$ cat src/rtl/mtx_pkg.sv
// Shared definitions for the matrix link framing: sync byte, header field
// positions, receive FSM state type and header layout.
package mtx_pkg;

  // Header sync byte occupies the top 8 bits of the link word.
  localparam logic [7:0] MTX_SYNC_BYTE = 8'hA5;
  localparam int         MTX_SYNC_W    = 8;

  // Fixed low header fields.
  localparam int MTX_CH_MSB  = 15;
  localparam int MTX_CH_LSB  = 8;
  localparam int MTX_LEN_MSB = 7;
  localparam int MTX_LEN_LSB = 0;

  // Sync byte position depends on the link word width.
  function automatic int mtx_sync_msb(input int dw);
    return dw - 1;
  endfunction

  function automatic int mtx_sync_lsb(input int dw);
    return dw - MTX_SYNC_W;
  endfunction

  typedef enum logic [1:0] {
    ST_IDLE    = 2'd0,
    ST_PAYLOAD = 2'd1,
    ST_DROP    = 2'd2
  } mtx_state_e;

  // Parsed header; len holds payload length minus one.
  typedef struct packed {
    logic [7:0] sync;
    logic [7:0] ch;
    logic [7:0] len;
  } mtx_hdr_t;

endpackage

$ cat src/rtl/mrx_out_stage.sv
// Single-entry registered valid/ready stage carrying data, channel and last.
// Accepts a new entry whenever empty or being drained in the same cycle, so
// it sustains one word per cycle with no bubble.
module mrx_out_stage #(
  parameter int DW = 32,
  parameter int CW = 5
) (
  input  logic          i_clk,
  input  logic          i_rst,
  input  logic          i_valid,
  output logic          o_ready,
  input  logic [DW-1:0] i_data,
  input  logic [CW-1:0] i_ch,
  input  logic          i_last,
  output logic          o_valid,
  input  logic          i_ready,
  output logic [DW-1:0] o_data,
  output logic [CW-1:0] o_ch,
  output logic          o_last
);

  logic          r_valid;
  logic [DW-1:0] r_data;
  logic [CW-1:0] r_ch;
  logic          r_last;
  logic          w_load;

  assign o_ready = !r_valid || i_ready;
  assign w_load  = i_valid && o_ready;

  // Valid flag: set on load, cleared when the held entry is taken.
  always_ff @(posedge i_clk or posedge i_rst) begin
    if (i_rst)                 r_valid <= 1'b0;
    else if (w_load)           r_valid <= 1'b1;
    else if (r_valid && i_ready) r_valid <= 1'b0;
  end

  // Payload registers only change on load, so they hold while stalled.
  always_ff @(posedge i_clk or posedge i_rst) begin
    if (i_rst) begin
      r_data <= '0;
      r_ch   <= '0;
      r_last <= 1'b0;
    end else if (w_load) begin
      r_data <= i_data;
      r_ch   <= i_ch;
      r_last <= i_last;
    end
  end

  assign o_valid = r_valid;
  assign o_data  = r_data;
  assign o_ch    = r_ch;
  assign o_last  = r_last;

endmodule

$ cat src/rtl/mrx_frame_rx.sv
// Framed link receiver: parses header words (sync, channel, length) and
// forwards payload words tagged with channel and last flag through a single
// registered output stage. Bad-sync headers are discarded; headers with an
// out-of-range channel have their payload dropped.
// Optional build macro MRX_STATS_EN adds frame_cnt / err_cnt counters.
module mrx_frame_rx
  import mtx_pkg::*;
#(
  parameter int  NUM_CH     = 32,
  parameter int  DATA_WIDTH = 32,
  localparam int CH_W       = (NUM_CH > 1) ? $clog2(NUM_CH) : 1
) (
  input  logic                  sys_clk,
  input  logic                  sys_rst,
  input  logic                  test_mode_en,
  input  logic                  rx_valid,
  output logic                  rx_ready,
  input  logic [DATA_WIDTH-1:0] rx_data,
  output logic                  out_valid,
  input  logic                  out_ready,
  output logic [DATA_WIDTH-1:0] out_data,
  output logic [CH_W-1:0]       out_ch,
  output logic                  out_last,
  output logic                  sync_err,
  output logic                  ch_err
`ifdef MRX_STATS_EN
  ,
  output logic [15:0]           frame_cnt,
  output logic [15:0]           err_cnt
`endif
);

  mtx_state_e      r_state, w_state_nxt;
  logic [7:0]      r_rem;
  logic [CH_W-1:0] r_ch;
  logic            r_sync_err, r_ch_err;

  mtx_hdr_t        w_hdr;
  logic            w_rx_xfer;
  logic            w_sync_ok;
  logic            w_ch_ok;
  logic            w_stg_ready;
  logic            w_ld;
  logic            w_hdr_xfer;
  logic            w_rem_zero;
  logic            w_unused;

  // Header fields are only meaningful when the FSM is in IDLE.
  assign w_hdr.sync = rx_data[mtx_sync_msb(DATA_WIDTH):mtx_sync_lsb(DATA_WIDTH)];
  assign w_hdr.ch   = rx_data[MTX_CH_MSB:MTX_CH_LSB];
  assign w_hdr.len  = rx_data[MTX_LEN_MSB:MTX_LEN_LSB];
  // Bits between the channel field and the sync byte carry nothing.
  assign w_unused   = ^rx_data;

  assign w_rx_xfer  = rx_valid && rx_ready;
  assign w_sync_ok  = (w_hdr.sync == MTX_SYNC_BYTE) || test_mode_en;
  assign w_ch_ok    = ({1'b0, w_hdr.ch} < 9'(NUM_CH));
  assign w_rem_zero = (r_rem == 8'd0);
  assign w_hdr_xfer = (r_state == ST_IDLE) && w_rx_xfer;

  // FSM state register.
  always_ff @(posedge sys_clk or posedge sys_rst) begin
    if (sys_rst) r_state <= ST_IDLE;
    else         r_state <= w_state_nxt;
  end

  // FSM next-state: header selects PAYLOAD or DROP, count exhaustion returns.
  always_comb begin
    w_state_nxt = r_state;
    case (r_state)
      ST_IDLE: begin
        if (w_rx_xfer && w_sync_ok)
          w_state_nxt = w_ch_ok ? ST_PAYLOAD : ST_DROP;
      end
      ST_PAYLOAD, ST_DROP: begin
        if (w_rx_xfer && w_rem_zero) w_state_nxt = ST_IDLE;
      end
      default: w_state_nxt = ST_IDLE;
    endcase
  end

  // FSM outputs: link ready and output-stage load strobe.
  always_comb begin
    rx_ready = 1'b0;
    w_ld     = 1'b0;
    case (r_state)
      ST_IDLE, ST_DROP: rx_ready = 1'b1;
      ST_PAYLOAD: begin
        rx_ready = w_stg_ready;
        w_ld     = rx_valid && w_stg_ready;
      end
      default: rx_ready = 1'b0;
    endcase
    if (sys_rst) begin
      rx_ready = 1'b0;
      w_ld     = 1'b0;
    end
  end

  // Remaining-count: loaded from header length, decremented per payload word.
  always_ff @(posedge sys_clk or posedge sys_rst) begin
    if (sys_rst) begin
      r_rem <= 8'd0;
    end else if (w_hdr_xfer && w_sync_ok) begin
      r_rem <= w_hdr.len;
    end else if (w_rx_xfer && (r_state != ST_IDLE) && !w_rem_zero) begin
      r_rem <= r_rem - 8'd1;
    end
  end

  // Channel latch for a frame that will be forwarded.
  always_ff @(posedge sys_clk or posedge sys_rst) begin
    if (sys_rst)                              r_ch <= '0;
    else if (w_hdr_xfer && w_sync_ok && w_ch_ok) r_ch <= w_hdr.ch[CH_W-1:0];
  end

  // Error pulses, one cycle after the offending header transfer.
  always_ff @(posedge sys_clk or posedge sys_rst) begin
    if (sys_rst) begin
      r_sync_err <= 1'b0;
      r_ch_err   <= 1'b0;
    end else begin
      r_sync_err <= w_hdr_xfer && !w_sync_ok;
      r_ch_err   <= w_hdr_xfer && w_sync_ok && !w_ch_ok;
    end
  end

  assign sync_err = r_sync_err;
  assign ch_err   = r_ch_err;

  mrx_out_stage #(
    .DW (DATA_WIDTH),
    .CW (CH_W)
  ) u_out_stage (
    .i_clk   (sys_clk),
    .i_rst   (sys_rst),
    .i_valid (w_ld),
    .o_ready (w_stg_ready),
    .i_data  (rx_data),
    .i_ch    (r_ch),
    .i_last  (w_rem_zero),
    .o_valid (out_valid),
    .i_ready (out_ready),
    .o_data  (out_data),
    .o_ch    (out_ch),
    .o_last  (out_last)
  );

`ifdef MRX_STATS_EN
  logic [15:0] r_frame_cnt, r_err_cnt;

  // Completed-frame counter, saturating.
  always_ff @(posedge sys_clk or posedge sys_rst) begin
    if (sys_rst)
      r_frame_cnt <= 16'd0;
    else if (out_valid && out_ready && out_last && (r_frame_cnt != 16'hFFFF))
      r_frame_cnt <= r_frame_cnt + 16'd1;
  end

  // Header error counter, saturating; the two pulses never coincide.
  always_ff @(posedge sys_clk or posedge sys_rst) begin
    if (sys_rst)
      r_err_cnt <= 16'd0;
    else if ((r_sync_err || r_ch_err) && (r_err_cnt != 16'hFFFF))
      r_err_cnt <= r_err_cnt + 16'd1;
  end

  assign frame_cnt = r_frame_cnt;
  assign err_cnt   = r_err_cnt;
`endif

endmodule

$ cat config.mk
export PLATFORM = asap7
export DESIGN_NAME = mrx_frame_rx
export DESIGN_NICKNAME = d
export VERILOG_FILES = /design/src/rtl/mtx_pkg.sv /design/src/rtl/mrx_out_stage.sv /design/src/rtl/mrx_frame_rx.sv
export SDC_FILE = /design/constraint.sdc
export NUM_CORES = 1
export LEC_CHECK = 0
export ABC_AREA = 1
export BUFFER_PORTS_ARGS = -buffer_cell BUFx2_ASAP7_75t_R
export CAP_MARGIN = 10
export CORE_MARGIN = 1
export CORE_UTILIZATION = 30
export CORNER = BC
export DETAILED_ROUTE_END_ITERATION = 16
export GPL_TIMING_DRIVEN = 0
export PLACE_DENSITY = 0.55
export SLEW_MARGIN = 15
export SYNTH_ARGS = -nofsm -noshare
export SYNTH_HDL_FRONTEND = slang
export SYNTH_SLANG_ARGS = --single-unit
export TNS_END_PERCENT = 10
$ cat constraint.sdc
# times in ps, capacitances in fF
create_clock -name sys_clk -period 620 [get_ports sys_clk]
set_clock_uncertainty 20 [all_clocks]
set_input_delay 31 -clock sys_clk [delete_from_list [all_inputs] [get_ports sys_clk]]
set_output_delay 31 -clock sys_clk [all_outputs]
set_load 2 [all_outputs]
Word-level counts from Yosys, hierarchy flattened
Index checks and enable logic that the tools add are counted.

word-level totals
  flip-flop bits (word level) = 56
  word-level logic and storage cells = 55
  bits of input ports = 37
  output and inout bits = 42

cells by class
  equality and inequality tests = 5
  add/subtract/negate cells = 1
  reduce and logical (&&, ||, !) cells = 27
  mux-type cells = 12
  order comparisons = 1

operator list
  operator                                                    count
  two-way mux 8 bit                                           2
  logical AND 1 bit                                           13
  equality test 8 bit, second input constant                  1
  zero test 8 bit                                             1
  less-than comparator 8 x 6 -> 1 bit, second input constant  1
  subtractor 8 x 1 -> 8 bit, second input constant            1
  two-way mux 2 bit                                           3
  nonzero test 2 bit                                          3
  two-way mux 1 bit                                           5
  zero test 1 bit                                             4
  one-hot mux 2 bit (2 select lines)                          1
  OR reduction 2 bit                                          2
  equality test 2 x 1 -> 1 bit, second input constant         1
  equality test 2 bit, second input constant                  1
  zero test 2 bit                                             1
  logical OR 1 bit                                            2
  inequality test 2 x 1 -> 1 bit, second input constant       1
  inequality test 2 bit, second input constant                1
  one-hot mux 1 bit (2 select lines)                          1
  AND reduction 2 bit                                         1

Logic depth before layout (Yosys ltp)
Gate-level depths: netlist (run 1).

  depth in word-level cells = 9
  depth in mapped cells = 9
  mapped depth without buffers = 8

Cells and area by module
From an unflattened synthesis (run 1), not the netlist that was laid out.

unflattened totals
  cell total of the unflattened synthesis = 358
  area, all modules = 49.907 um^2

modules (own cells, without submodules)
  module         area an instance (um^2)  instances  cells each  seq. area each (um^2)
  mrx_out_stage  30.560                   1          208         14.784
  mrx_frame_rx   19.348                   1          150         6.444

Least setup slack after synthesis (run 1)
No wires, ideal clock.

  path kind = input-to-reg
  from = input sys_rst
  to = register r_rem[0]
  setup time = 15.0 ps
  setup slack = 393.1 ps
  arrival = 191.9 ps
  path buffers = 1
  cell stages on the path = 9
  cells stage by stage = INVx3 -> NAND2x2 -> NOR2x2 -> INVx2 -> NOR2x2 -> BUFx6f -> NOR2x1 -> NOR2x1 -> OAI21x1

between the ends
  longest elaborated chain between the ends = 5

RTL lines
  item                                                            RTL line                                  RTL
  start: declaration                                              mrx_frame_rx.sv:14                        input logic sys_rst,
  two-way mux 1 bit (*)                                           mrx_frame_rx.sv:94                        if (sys_rst) begin
  logical AND 1 bit (*)                                           mrx_frame_rx.sv:55                        assign w_rx_xfer = rx_valid && rx_ready;
  logical AND 1 bit, on equally long branches                     mrx_frame_rx.sv:59, mrx_frame_rx.sv:106
  logical AND 1 bit, on equally long branches                     mrx_frame_rx.sv:104, mrx_frame_rx.sv:106
  two-way mux 8 bit / nonzero test 2 bit (equally long branches)  --
  end signal: assignment                                          mrx_frame_rx.sv:105                       r_rem <= w_hdr.len;
  end signal: assignment                                          mrx_frame_rx.sv:107                       r_rem <= r_rem - 8'd1;
  end: declaration                                                mrx_frame_rx.sv:34                        logic [7:0] r_rem;

Mark *: on every way between the ends. The rest lies on a longest branch, timed or not.
A chain may end at the register's enable or synchronous reset.

Worst setup path in the final report (run 1)
  from = register r_state[0]
  to = output rx_ready

between the ends
  longest elaborated chain between the ends = 4

RTL lines
  item                                                           RTL line            RTL
  start: declaration                                             mrx_frame_rx.sv:33  mtx_state_e r_state, w_state_nxt;
  start signal: assignment                                       mrx_frame_rx.sv:64  else r_state <= w_state_nxt;
  equality test 2 bit / zero test 2 bit (equally long branches)  mrx_frame_rx.sv:86  case (r_state)
  OR reduction 2 bit                                             mrx_frame_rx.sv:86
  one-hot mux 1 bit (2 select lines) (*)                         mrx_frame_rx.sv:86
  two-way mux 1 bit (*)                                          mrx_frame_rx.sv:94
  end: declaration                                               mrx_frame_rx.sv:17  output logic rx_ready,

Marks and branches as above.

==> flow_summary_export.csv, run 1 <==
group,metric,value,unit
yosys,synthTopCellsByArea,"DFFASRHQNx1 49%, AO21x1 9.4%, NOR2x1 9.4%",
yosys,synth.most_common_cell,"INVx1",
sta,relSlewSlack,0.552,
cts,cts_tree,"built",
yosys,synthFlopType,"DFFASRHQNx1",
finish,num_antenna_cells,0,
global_route,grt_pass1_wl,1510,um
global_route,track_usage,0.0596,
finish,nFillCells,743,
yosys,synth_cells,315,
cts,insertion_delay,45,ps
global_route,grt_max_degree,59,
hold_path,hp-class,"in -> async",
yosys,yosysSeqAreaShare,0.494,
routing,drt_first_pass_iters,3,
cts,post_cts_resized,0,
power_and_ir_drop,total_power,630,uW
sta,drv_slew,0,
setup_path,cpMostUsedCell,"BUFx2",
finish,synthToLayoutAreaGrowth,37.5,%
placed_design,dpl.hpwl,657,um
power_and_ir_drop,internal_power,396,uW
routing,drtAntennaViolNets,0,
setup_path,cp_slowest_stage_delay,53,ps
setup_path,critPathArrivalTime,232,ps
cts,clockRootBuffer,"BUFx4",
finish,regArea,21.2,um2
setup_path,crit_path_start_kind,"flip-flop",
floorplanning,dieHeight,14.0,um
cts,clock-sinks,56,
routing,drt_iter0_markers,83,
outcome,violations,"hold timing",
yosys,synth_top_area_cell,"DFFASRHQNx1",
setup_path,crit_type,"reg -> out",
power_and_ir_drop,p_sw,233,uW
power_and_ir_drop,irDropWorstVdd,1.93,mV
yosys,yosys.area.top_type_share,0.494,
placed_design,dpl_cell_area,53.7,um2
routing,routed_wl,914,um
yosys,synth.cells.most_frequent,"66 x INVx1, 56 x DFFASRHQNx1, 46 x AO21x1, 46 x NOR2x1, 22 x NAND2x1",
routing,drc,0,
setup_path,setup.worst_path.end,"rx_ready",
power_and_ir_drop,p_leak,0.0273,uW
routing,routed-via-count,3229,
setup_path,cpMaxStageDelayCell,"DFFASRHQNx1",
sta,setup_tns,0,ps
routing,route.m4.wl,104,um
power_and_ir_drop,clockPowerShare,0.121,
yosys,synth-async-reset-ratio,1.00,
setup_path,r2r_start,"r_state[0]",
setup_path,r2r_cells,6,
sta,timing.final.crit_period,283,ps
yosys,ys_types,24,
setup_path,critPathMaxFanout,10,
sta,rsz0062_at_grt,"no",
sta,worst_pin_slew,143,ps
floorplanning,core_area,142,um2
floorplanning,die-area,195,um2
placed_design,portBuffers,78,
cts,ctsHtreeMaxLevel,2,
power_and_ir_drop,combPwrFrac,0.482,
floorplanning,ios,79,
sta,timing.fmax,3530,MHz
sta,whs,-0.300,ps
sta,fin_crit_sh,0.457,
routing,top_layer,"M5",
floorplanning,fp.dieW,14.0,um
flow_run,maxCapViolCount,0,
sta,setup_viol,0,
yosys,ys_ff_latch,56,
power_and_ir_drop,powerDensity,10600,mW/mm2
placed_design,gp_congestion,0.531,
finish,drive_gt1_frac,0.360,
setup_path,crit_path_end_kind,"output pin",
finish,multi_input_area,17.2,um2
cts,clk_path_buf_depth,2,
global_route,grt_overflow,0,
cts,clkTransAtPathRegs,22,ps
finish,design_area,59.1,um2
setup_path,critPathLaunch,"r_state[0]",
setup_path,ff2ff_setup_slack,402,ps
power_and_ir_drop,switching_share,0.371,
yosys,synth-warning-count,1,
outcome,status,"finished, violations left",
routing,post_drt_wl_per_cell,1.51,um
cts,cts_buffers,5,
setup_path,path_cells,"INVx2 -> NAND2x1 -> AOI21x1 -> BUFx2 -> OA21x2 -> BUFx2",
setup_path,crit_required,569,ps
routing,wl_m2,381,um
routing,wl_m3,403,um
setup_path,rr_endpoint,"u_out_stage.o_data[29]",
power_and_ir_drop,seq_power_share,0.397,
floorplanning,rows,44,
yosys,synth.avg_cell_area,0.136,um2
global_route,grt_pass1_vias,3137,
yosys,netlist_area,43.0,um2
floorplanning,initial_core_util,0.303,
routing,via_per_inst,5.32,
finish,nets,555,
sta,hold_violations,1,
what timing repair did:
item,4_1_cts,5_1_grt
setup buffers,0,0
endpoints found under the hold margin,103,2
hold buffers,61,2
worst min path at each step:
stage | endpoint | slack, ps | depth (start not counted)
6_report | u_out_stage.o_data[18] | -0.3 | 3
5_1_grt | r_ch[4] | 0.5 | 5
4_1_cts | r_ch[2] | 0.03 | 5
3_5_place_dp | r_rem[7] | 23 | 1
3_3_place_gp | r_rem[7] | 24 | 1
2_1_floorplan | r_rem[7] | 13 | 2
per-stage QoR:
step | util | std cells | hold slack, ps | setup slack, ps
floorplan | - | 370 | 13.3 | 393
global placement | 0.378 | 536 | 23.6 | 352
detailed placement | 0.378 | 536 | 23.4 | 350
CTS | 0.416 | 605 | 0.0298 | 335
global route | 0.417 | 607 | 0.528 | 324
finish | 0.417 | 607 | -0.300 | 337
registers in the layout, indices dropped and copies added (netlist names):
register	cells
r_rem	8
u_out_stage.o_last	1
u_out_stage.o_valid	1
r_ch	5
sync_err	1
u_out_stage.o_data	32
ch_err	1
r_state	2
u_out_stage.o_ch	5
layout by cell type, fill, tap and decap left out, types with 4 or more instances in the layout:
cell type,n
NOR2x2,8
AND3x1,18
AOI21x1,4
NOR2x1,46
TIEHIx1,56
AO21x1,46
DFFASRHQNx1,56
NAND2x2,4
BUFx2,147
XOR2x2,5
OAI21x1,15
INVx1,66
INVx2,5
NAND2x1,22
BUFx4,5
per-layer routing:
layer / track usage / up-vias
M2: 0.138 / 1732
M7: 0 / -
M5: 0.0171 / 0
M6: 0 / 0
M1: - / 1298
M3: 0.112 / 167
M4: 0.0251 / 32
layout make-up:
cell class | count | area share
clock inverters | 1 | 0.00123
plain buffers | 10 | 0.0195
repair buffers | 141 | 0.174
tie cells | 56 | 0.0414
flip-flops and latches | 56 | 0.359
inverters | 73 | 0.0565
well taps | 88 | 0.0434
clock buffers | 7 | 0.0138
multi-input cells | 175 | 0.291
critical path: cells and delay by family (launching register included):
family / cells / cell delay (ps)
and+or+nand+nor: 1 / 12
buffers and inverters: 3 / 64
AOI/OAI and AO/OA: 2 / 54
DFF: 1 / 53
cell families (layout without fill, tap and decap cells):
kind of cell | Yosys count | in the layout | synth area share
simple gates | 103 | 103 | 0.231
other cells | 1 | 56 | 0.00102
xor+xnor | 5 | 5 | 0.0187
flops | 56 | 56 | 0.494
buf+inv | 83 | 232 | 0.104
compound gates | 67 | 67 | 0.152
power groups by stage:
stage	clock network, uW	logic [uW]	registers (uW)
5_1_grt	82.6	320	254
2_1_floorplan	0	222	252
6_report	76.3	303	250
3_3_place_gp	0	294	254
3_5_place_dp	0	295	255
4_1_cts	79.1	306	250
(Power assumes the default switching activity.)
==> inputs of run 2 (changes only) <==
- PLACE_DENSITY: 0.55 -> 0.57
- clock period: 620 -> 240 ps (I/O delays scaled with it)
==> run 2 against run 1 <==
Net effect: the flow now finishes without violations; non-clock buffer count up 54; utilization up 2.7 points; cell area grew 6.5%; worst hold slack improved by 1.0 ps; critical endpoint unchanged; sequential power grew to 2.6 times the previous value; first-iteration DRC count shrank 60%.
==> flow_summary_export.csv, run 2 (same netlist as run 1, synthesis figures left out) <==
group,metric,value,unit
outcome,status,"finished clean",
setup_path,critPathMaxFanout,10,
placed_design,gp_congestion,0.537,
finish,final_cell_mix,"199 x BUFx2, 66 x INVx1, 56 x DFFASRHQNx1, 56 x TIEHIx1",
cts,cts_buffers,5,
placed_design,dpl_cell_area,53.7,um2
power_and_ir_drop,total_power,1640,uW
finish,drive_gt1_frac,0.421,
placed_design,dp.cells,536,
finish,design_area,63.0,um2
finish,largest_register_ffs,32,
sta,whs,0.720,ps
global_route,track_usage,0.0637,
power_and_ir_drop,combPwrFrac,0.496,
setup_path,critPathArrivalTime,196,ps
sta,setup_viol,0,
global_route,grt_pass1_wl,1610,um
global_route,grt_pass1_vias,3552,
sta,relSlewSlack,0.244,
finish,num_antenna_cells,0,
sta,timing.final.crit_period,228,ps
power_and_ir_drop,switching_share,0.376,
routing,drc,0,
hold_path,hp-class,"in -> async",
routing,routed-via-count,3545,
cts,clock-sinks,56,
setup_path,r2r_cells,9,
finish,nFillCells,700,
cts,clkTransAtPathRegs,23,ps
floorplanning,rows,44,
global_route,grt_max_degree,59,
finish,synthToLayoutAreaGrowth,46.5,%
routing,drt_iter0_markers,33,
setup_path,ff2ff_setup_slack,14,ps
power_and_ir_drop,irDropWorstVdd,4.91,mV
power_and_ir_drop,p_leak,0.0303,uW
setup_path,crit_required,208,ps
setup_path,crit_path_start_kind,"flip-flop",
setup_path,crit_type,"reg -> out",
floorplanning,ios,79,
cts,insertion_delay,45,ps
sta,fin_crit_sh,0.950,
routing,drt_first_pass_iters,3,
power_and_ir_drop,internal_power,1030,uW
finish,nets,609,
floorplanning,fp.dieW,14.0,um
cts,clk_path_buf_depth,2,
floorplanning,dieHeight,14.0,um
flow_run,maxCapViolCount,0,
setup_path,r2r_start,"r_state[1]",
sta,hold_violations,0,
sta,timing.final.ws_setup,12.0,ps
finish,layout_commonest_cell,"BUFx2",
setup_path,crit_path_end_kind,"output pin",
cts,clockRootBuffer,"BUFx4",
routing,post_drt_wl_per_cell,1.50,um
routing,routed_wl,990,um
finish,final_cells,661,
sta,worst_pin_slew,242,ps
power_and_ir_drop,seq_power_share,0.395,
finish,regArea,21.2,um2
routing,drtAntennaViolNets,0,
floorplanning,die-area,195,um2
sta,drv_slew,0,
placed_design,post-place-ws,-10.5,ps
sta,rsz0062_at_grt,"no",
routing,via_per_inst,5.36,
placed_design,portBuffers,78,
cts,cts_tree,"built",
global_route,grt_overflow,0,
power_and_ir_drop,clockPowerShare,0.110,
cts,ctsHtreeMaxLevel,2,
floorplanning,initial_core_util,0.303,
power_and_ir_drop,powerDensity,26100,mW/mm2
floorplanning,core_area,142,um2
placed_design,dpl.hpwl,644,um
power_and_ir_drop,p_sw,617,uW
finish,multi_input_area,17.2,um2
sta,timing.fmax,4390,MHz
setup_path,rr_endpoint,"r_ch[1]",
## run 2: changes by cell type in the layout (fill, tap and decap cells not counted)
cell | previous run | this run
BUFx2 | 147 | 199
BUFx3 | 1 | 4
BUFx12 | 1 | 0
INVx5 | 0 | 1
INVx3 | 2 | 1
## run 2: cell type report
type	instances	share of cell area
buffer	10	0.0185
tie	56	0.0389
timing repair buffer	195	0.226
clock buffer	7	0.0104
sequential	56	0.337
tap	88	0.0407
inverter	73	0.0530
clock inverter	1	0.00162
multi-input combinational	175	0.274
## run 2: routing by layer
metal,track usage,vias up,routed length [um]
M1,-,1406,-
M2,0.139,1920,390
M3,0.131,184,479
M4,0.0282,35,100
M5,0.0119,0,20
M6,0,0,0
M7,0,-,0
## run 2: power by group through the flow
stage               Clock, uW  Combinational [uW]  Sequential, uW
floorplan                   0                 573             650
global placement            0                 759             657
detailed placement          0                 761             659
CTS                       186                 816             648
global route              194                 856             657
finish                    180                 814             648
## run 2: critical path, stage by stage (launching register included)
cell and delay (ps):
DFFASRHQNx1 53, INVx2 16, NAND2x1 12, AOI21x1 14
BUFx3 21, OA21x2 19, BUFx2 15
## run 2: worst max-delay path by stage
stage,from,to,slack (ps)
after CTS,r_state[0],rx_ready,4
after global routing,r_state[0],rx_ready,2
after detailed placement,sys_rst,r_rem[0],-11
after floorplan,sys_rst,r_rem[0],32
final,r_state[0],rx_ready,12
after global placement,sys_rst,r_rem[2],-10
## run 2: timing repair
action | in CTS | in global routing
hold endpoints to repair | 106 | 60
gates resized for setup | 0 | 1
endpoints found under the setup margin | 1 | 1
gates cloned | 0 | 0
hold buffers | 111 | 4
setup buffers | 1 | 1
## run 2: stage by stage
stage	setup TNS, ps	util
floorplan	0	-
CTS	0	0.441
finish	0	0.444
global placement	-135	0.378
detailed placement	-163	0.378
global route	0	0.444
==> inputs of run 3 (changes only) <==
- PLACE_DENSITY: 0.57 -> unset
==> run 3 against run 2 <==
Net effect: the flow now finishes with violations (hold timing); clock-buffer cell count did not move; worst setup slack got worse by 1.1 ps; critical path depth did not move; combinational power barely moved; cell area barely moved; sequential share of layout area barely moved; register-to-register slack barely moved; sequential cell count did not move; first-iteration DRC count rose by 120%; largest cell class unchanged; largest power group unchanged.
==> flow_summary_export.csv, run 3 (same netlist as run 1, synthesis figures left out) <==
group,metric,value,unit
outcome,status,"finished, violations left",
outcome,violations,"hold timing",
floorplanning,dieHeight,14.0,um
power_and_ir_drop,combPwrFrac,0.494,
cts,clock-sinks,56,
global_route,gr-usage-m3,0.120,
routing,drt_iter0_markers,71,
finish,largest_register_ffs,32,
routing,via_per_inst,5.33,
power_and_ir_drop,internal_power,1040,uW
sta,rsz0062_at_grt,"no",
floorplanning,fp.dieW,14.0,um
power_and_ir_drop,p_leak,0.0303,uW
floorplanning,ios,79,
cts,clockRootBuffer,"BUFx4",
setup_path,crit_path_start_kind,"flip-flop",
global_route,grt_pass1_wl,1560,um
power_and_ir_drop,powerDensity,26200,mW/mm2
sta,hold_violations,1,
sta,relSlewSlack,0.379,
sta,timing.fmax,4360,MHz
power_and_ir_drop,total_power,1650,uW
setup_path,crit_required,208,ps
sta,fin_crit_sh,0.955,
cts,clk_path_buf_depth,2,
hold_path,hp-class,"in -> reg",
flow_run,maxCapViolCount,0,
sta,whs,-0.275,ps
setup_path,path_buf_inv,3,
sta,timing.final.crit_period,229,ps
global_route,gr-usage-m2,0.147,
global_route,busiest_layer,"M2",
finish,num_antenna_cells,0,
cts,insertion_delay,45,ps
sta,worst_pin_slew,199,ps
cts,cts_buffers,5,
sta,timing.final.ws_setup,10.9,ps
power_and_ir_drop,clockPowerShare,0.115,
global_route,track_usage,0.0611,
finish,synthToLayoutAreaGrowth,46.5,%
setup_path,cpMaxStageDelayCell,"DFFASRHQNx1",
power_and_ir_drop,switching_share,0.372,
finish,nets,608,
global_route,grt_pass1_vias,3331,
floorplanning,core_area,142,um2
setup_path,crit_path_end_kind,"output pin",
global_route,grt_overflow,0,
placed_design,post-place-ws,-9.81,ps
floorplanning,initial_core_util,0.303,
global_route,grt_max_degree,59,
floorplanning,die-area,195,um2
setup_path,cp_slowest_stage_delay,53,ps
placed_design,gp_congestion,0.559,
placed_design,portBuffers,78,
finish,nFillCells,690,
routing,drc,0,
setup_path,critPathMaxFanout,10,
setup_path,critical_path.top_delay_family,"flip-flops",
global_route,use_m4,0.0219,
setup_path,crit_type,"reg -> out",
power_and_ir_drop,p_sw,614,uW
routing,routed-via-count,3521,
routing,routed_wl,976,um
cts,cts_tree,"built",
finish,drive_gt1_frac,0.420,
placed_design,dpl.hpwl,650,um
routing,drt_first_pass_iters,3,
cts,clkTransAtPathRegs,23,ps
sta,drv_slew,0,
setup_path,critPathArrivalTime,197,ps
sta,setup_viol,0,
setup_path,path_cells,"INVx2 -> NAND2x1 -> AOI21x1 -> BUFx3 -> OA21x2 -> BUFx2",
power_and_ir_drop,seq_power_share,0.391,
floorplanning,rows,44,
power_and_ir_drop,irDropWorstVdd,4.98,mV
cts,ctsHtreeMaxLevel,2,
routing,post_drt_wl_per_cell,1.48,um
finish,layout_commonest_cell,"BUFx2",
routing,drtAntennaViolNets,0,
finish,final_cell_mix,"197 x BUFx2, 66 x INVx1, 56 x DFFASRHQNx1, 56 x TIEHIx1",
==> run 3: power groups by stage <==
stage,clock network (uW),logic (uW),registers (uW)
floorplan,0,573,650
global placement,0,759,657
detailed placement,0,763,658
CTS,196,817,646
global route,204,858,655
finish,190,816,645
==> run 3: layout make-up <==
cell class | instances | area, um2 | area share
buffer | 10 | 1.17 | 0.0185
clock buffer | 7 | 0.758 | 0.0120
clock inverter | 1 | 0.0875 | 0.00139
inverter | 73 | 3.34 | 0.0530
multi-input combinational | 175 | 17.2 | 0.274
sequential | 56 | 21.2 | 0.337
tap | 88 | 2.57 | 0.0407
tie | 56 | 2.45 | 0.0389
timing repair buffer | 194 | 14.2 | 0.225
==> run 3: path summary, 6_finish.rpt <==
path | start | endpoint | slack (ps) | cells after the start
max | r_state[0] | rx_ready | 11 | 6
min | rx_data[5] | r_rem[5] | -0.3 | 7
max reg2reg | r_state[1] | r_ch[1] | 15 | 9
min reg2reg | u_out_stage.o_data[24] | u_out_stage.o_data[24] | 28 | 2
max in group asynchronous | sys_rst | u_out_stage.o_data[5] | 143 | 4
min in group asynchronous | sys_rst | u_out_stage.o_data[19] | 11 | 4
==> run 3: stage by stage <==
stage,TNS [ps],hold WS [ps],instances,instance area (um2),util
CTS,0,-24.9,655,62.6,0.442
global route,0,0.564,660,63.0,0.444
global placement,-108,8.33,536,53.7,0.378
finish,0,-0.275,660,63.0,0.444
floorplan,0,-5.70,370,45.4,-
detailed placement,-140,8.58,536,53.7,0.378
==> run 3: worst reg2reg max path, stage by stage, from the launching register on <==
cell and delay (ps):
DFFASRHQNx1 58, AND2x4 24, INVx4 7, NOR2x2 10, INVx2 9, NOR2x2 18, BUFx6f 24, AO21x1 22
OAI21x1 6, BUFx2 15
==> run 3: routing by layer <==
layer  share of wire  wire [um]
M2              0.40        393
M3              0.47        459
M4              0.10        102
M5             0.020         20
M6                 0          0
M7                 0          0
==> run 3: timing repair <==
item / 4_1_cts / 5_1_grt
endpoints found under the setup margin: 1 / 1
resized for setup: 0 / 1
hold buffers: 110 / 4
hold endpoints to repair: 106 / 60
setup buffers: 1 / 1
pin swaps: 0 / 0
gates cloned: 0 / 0
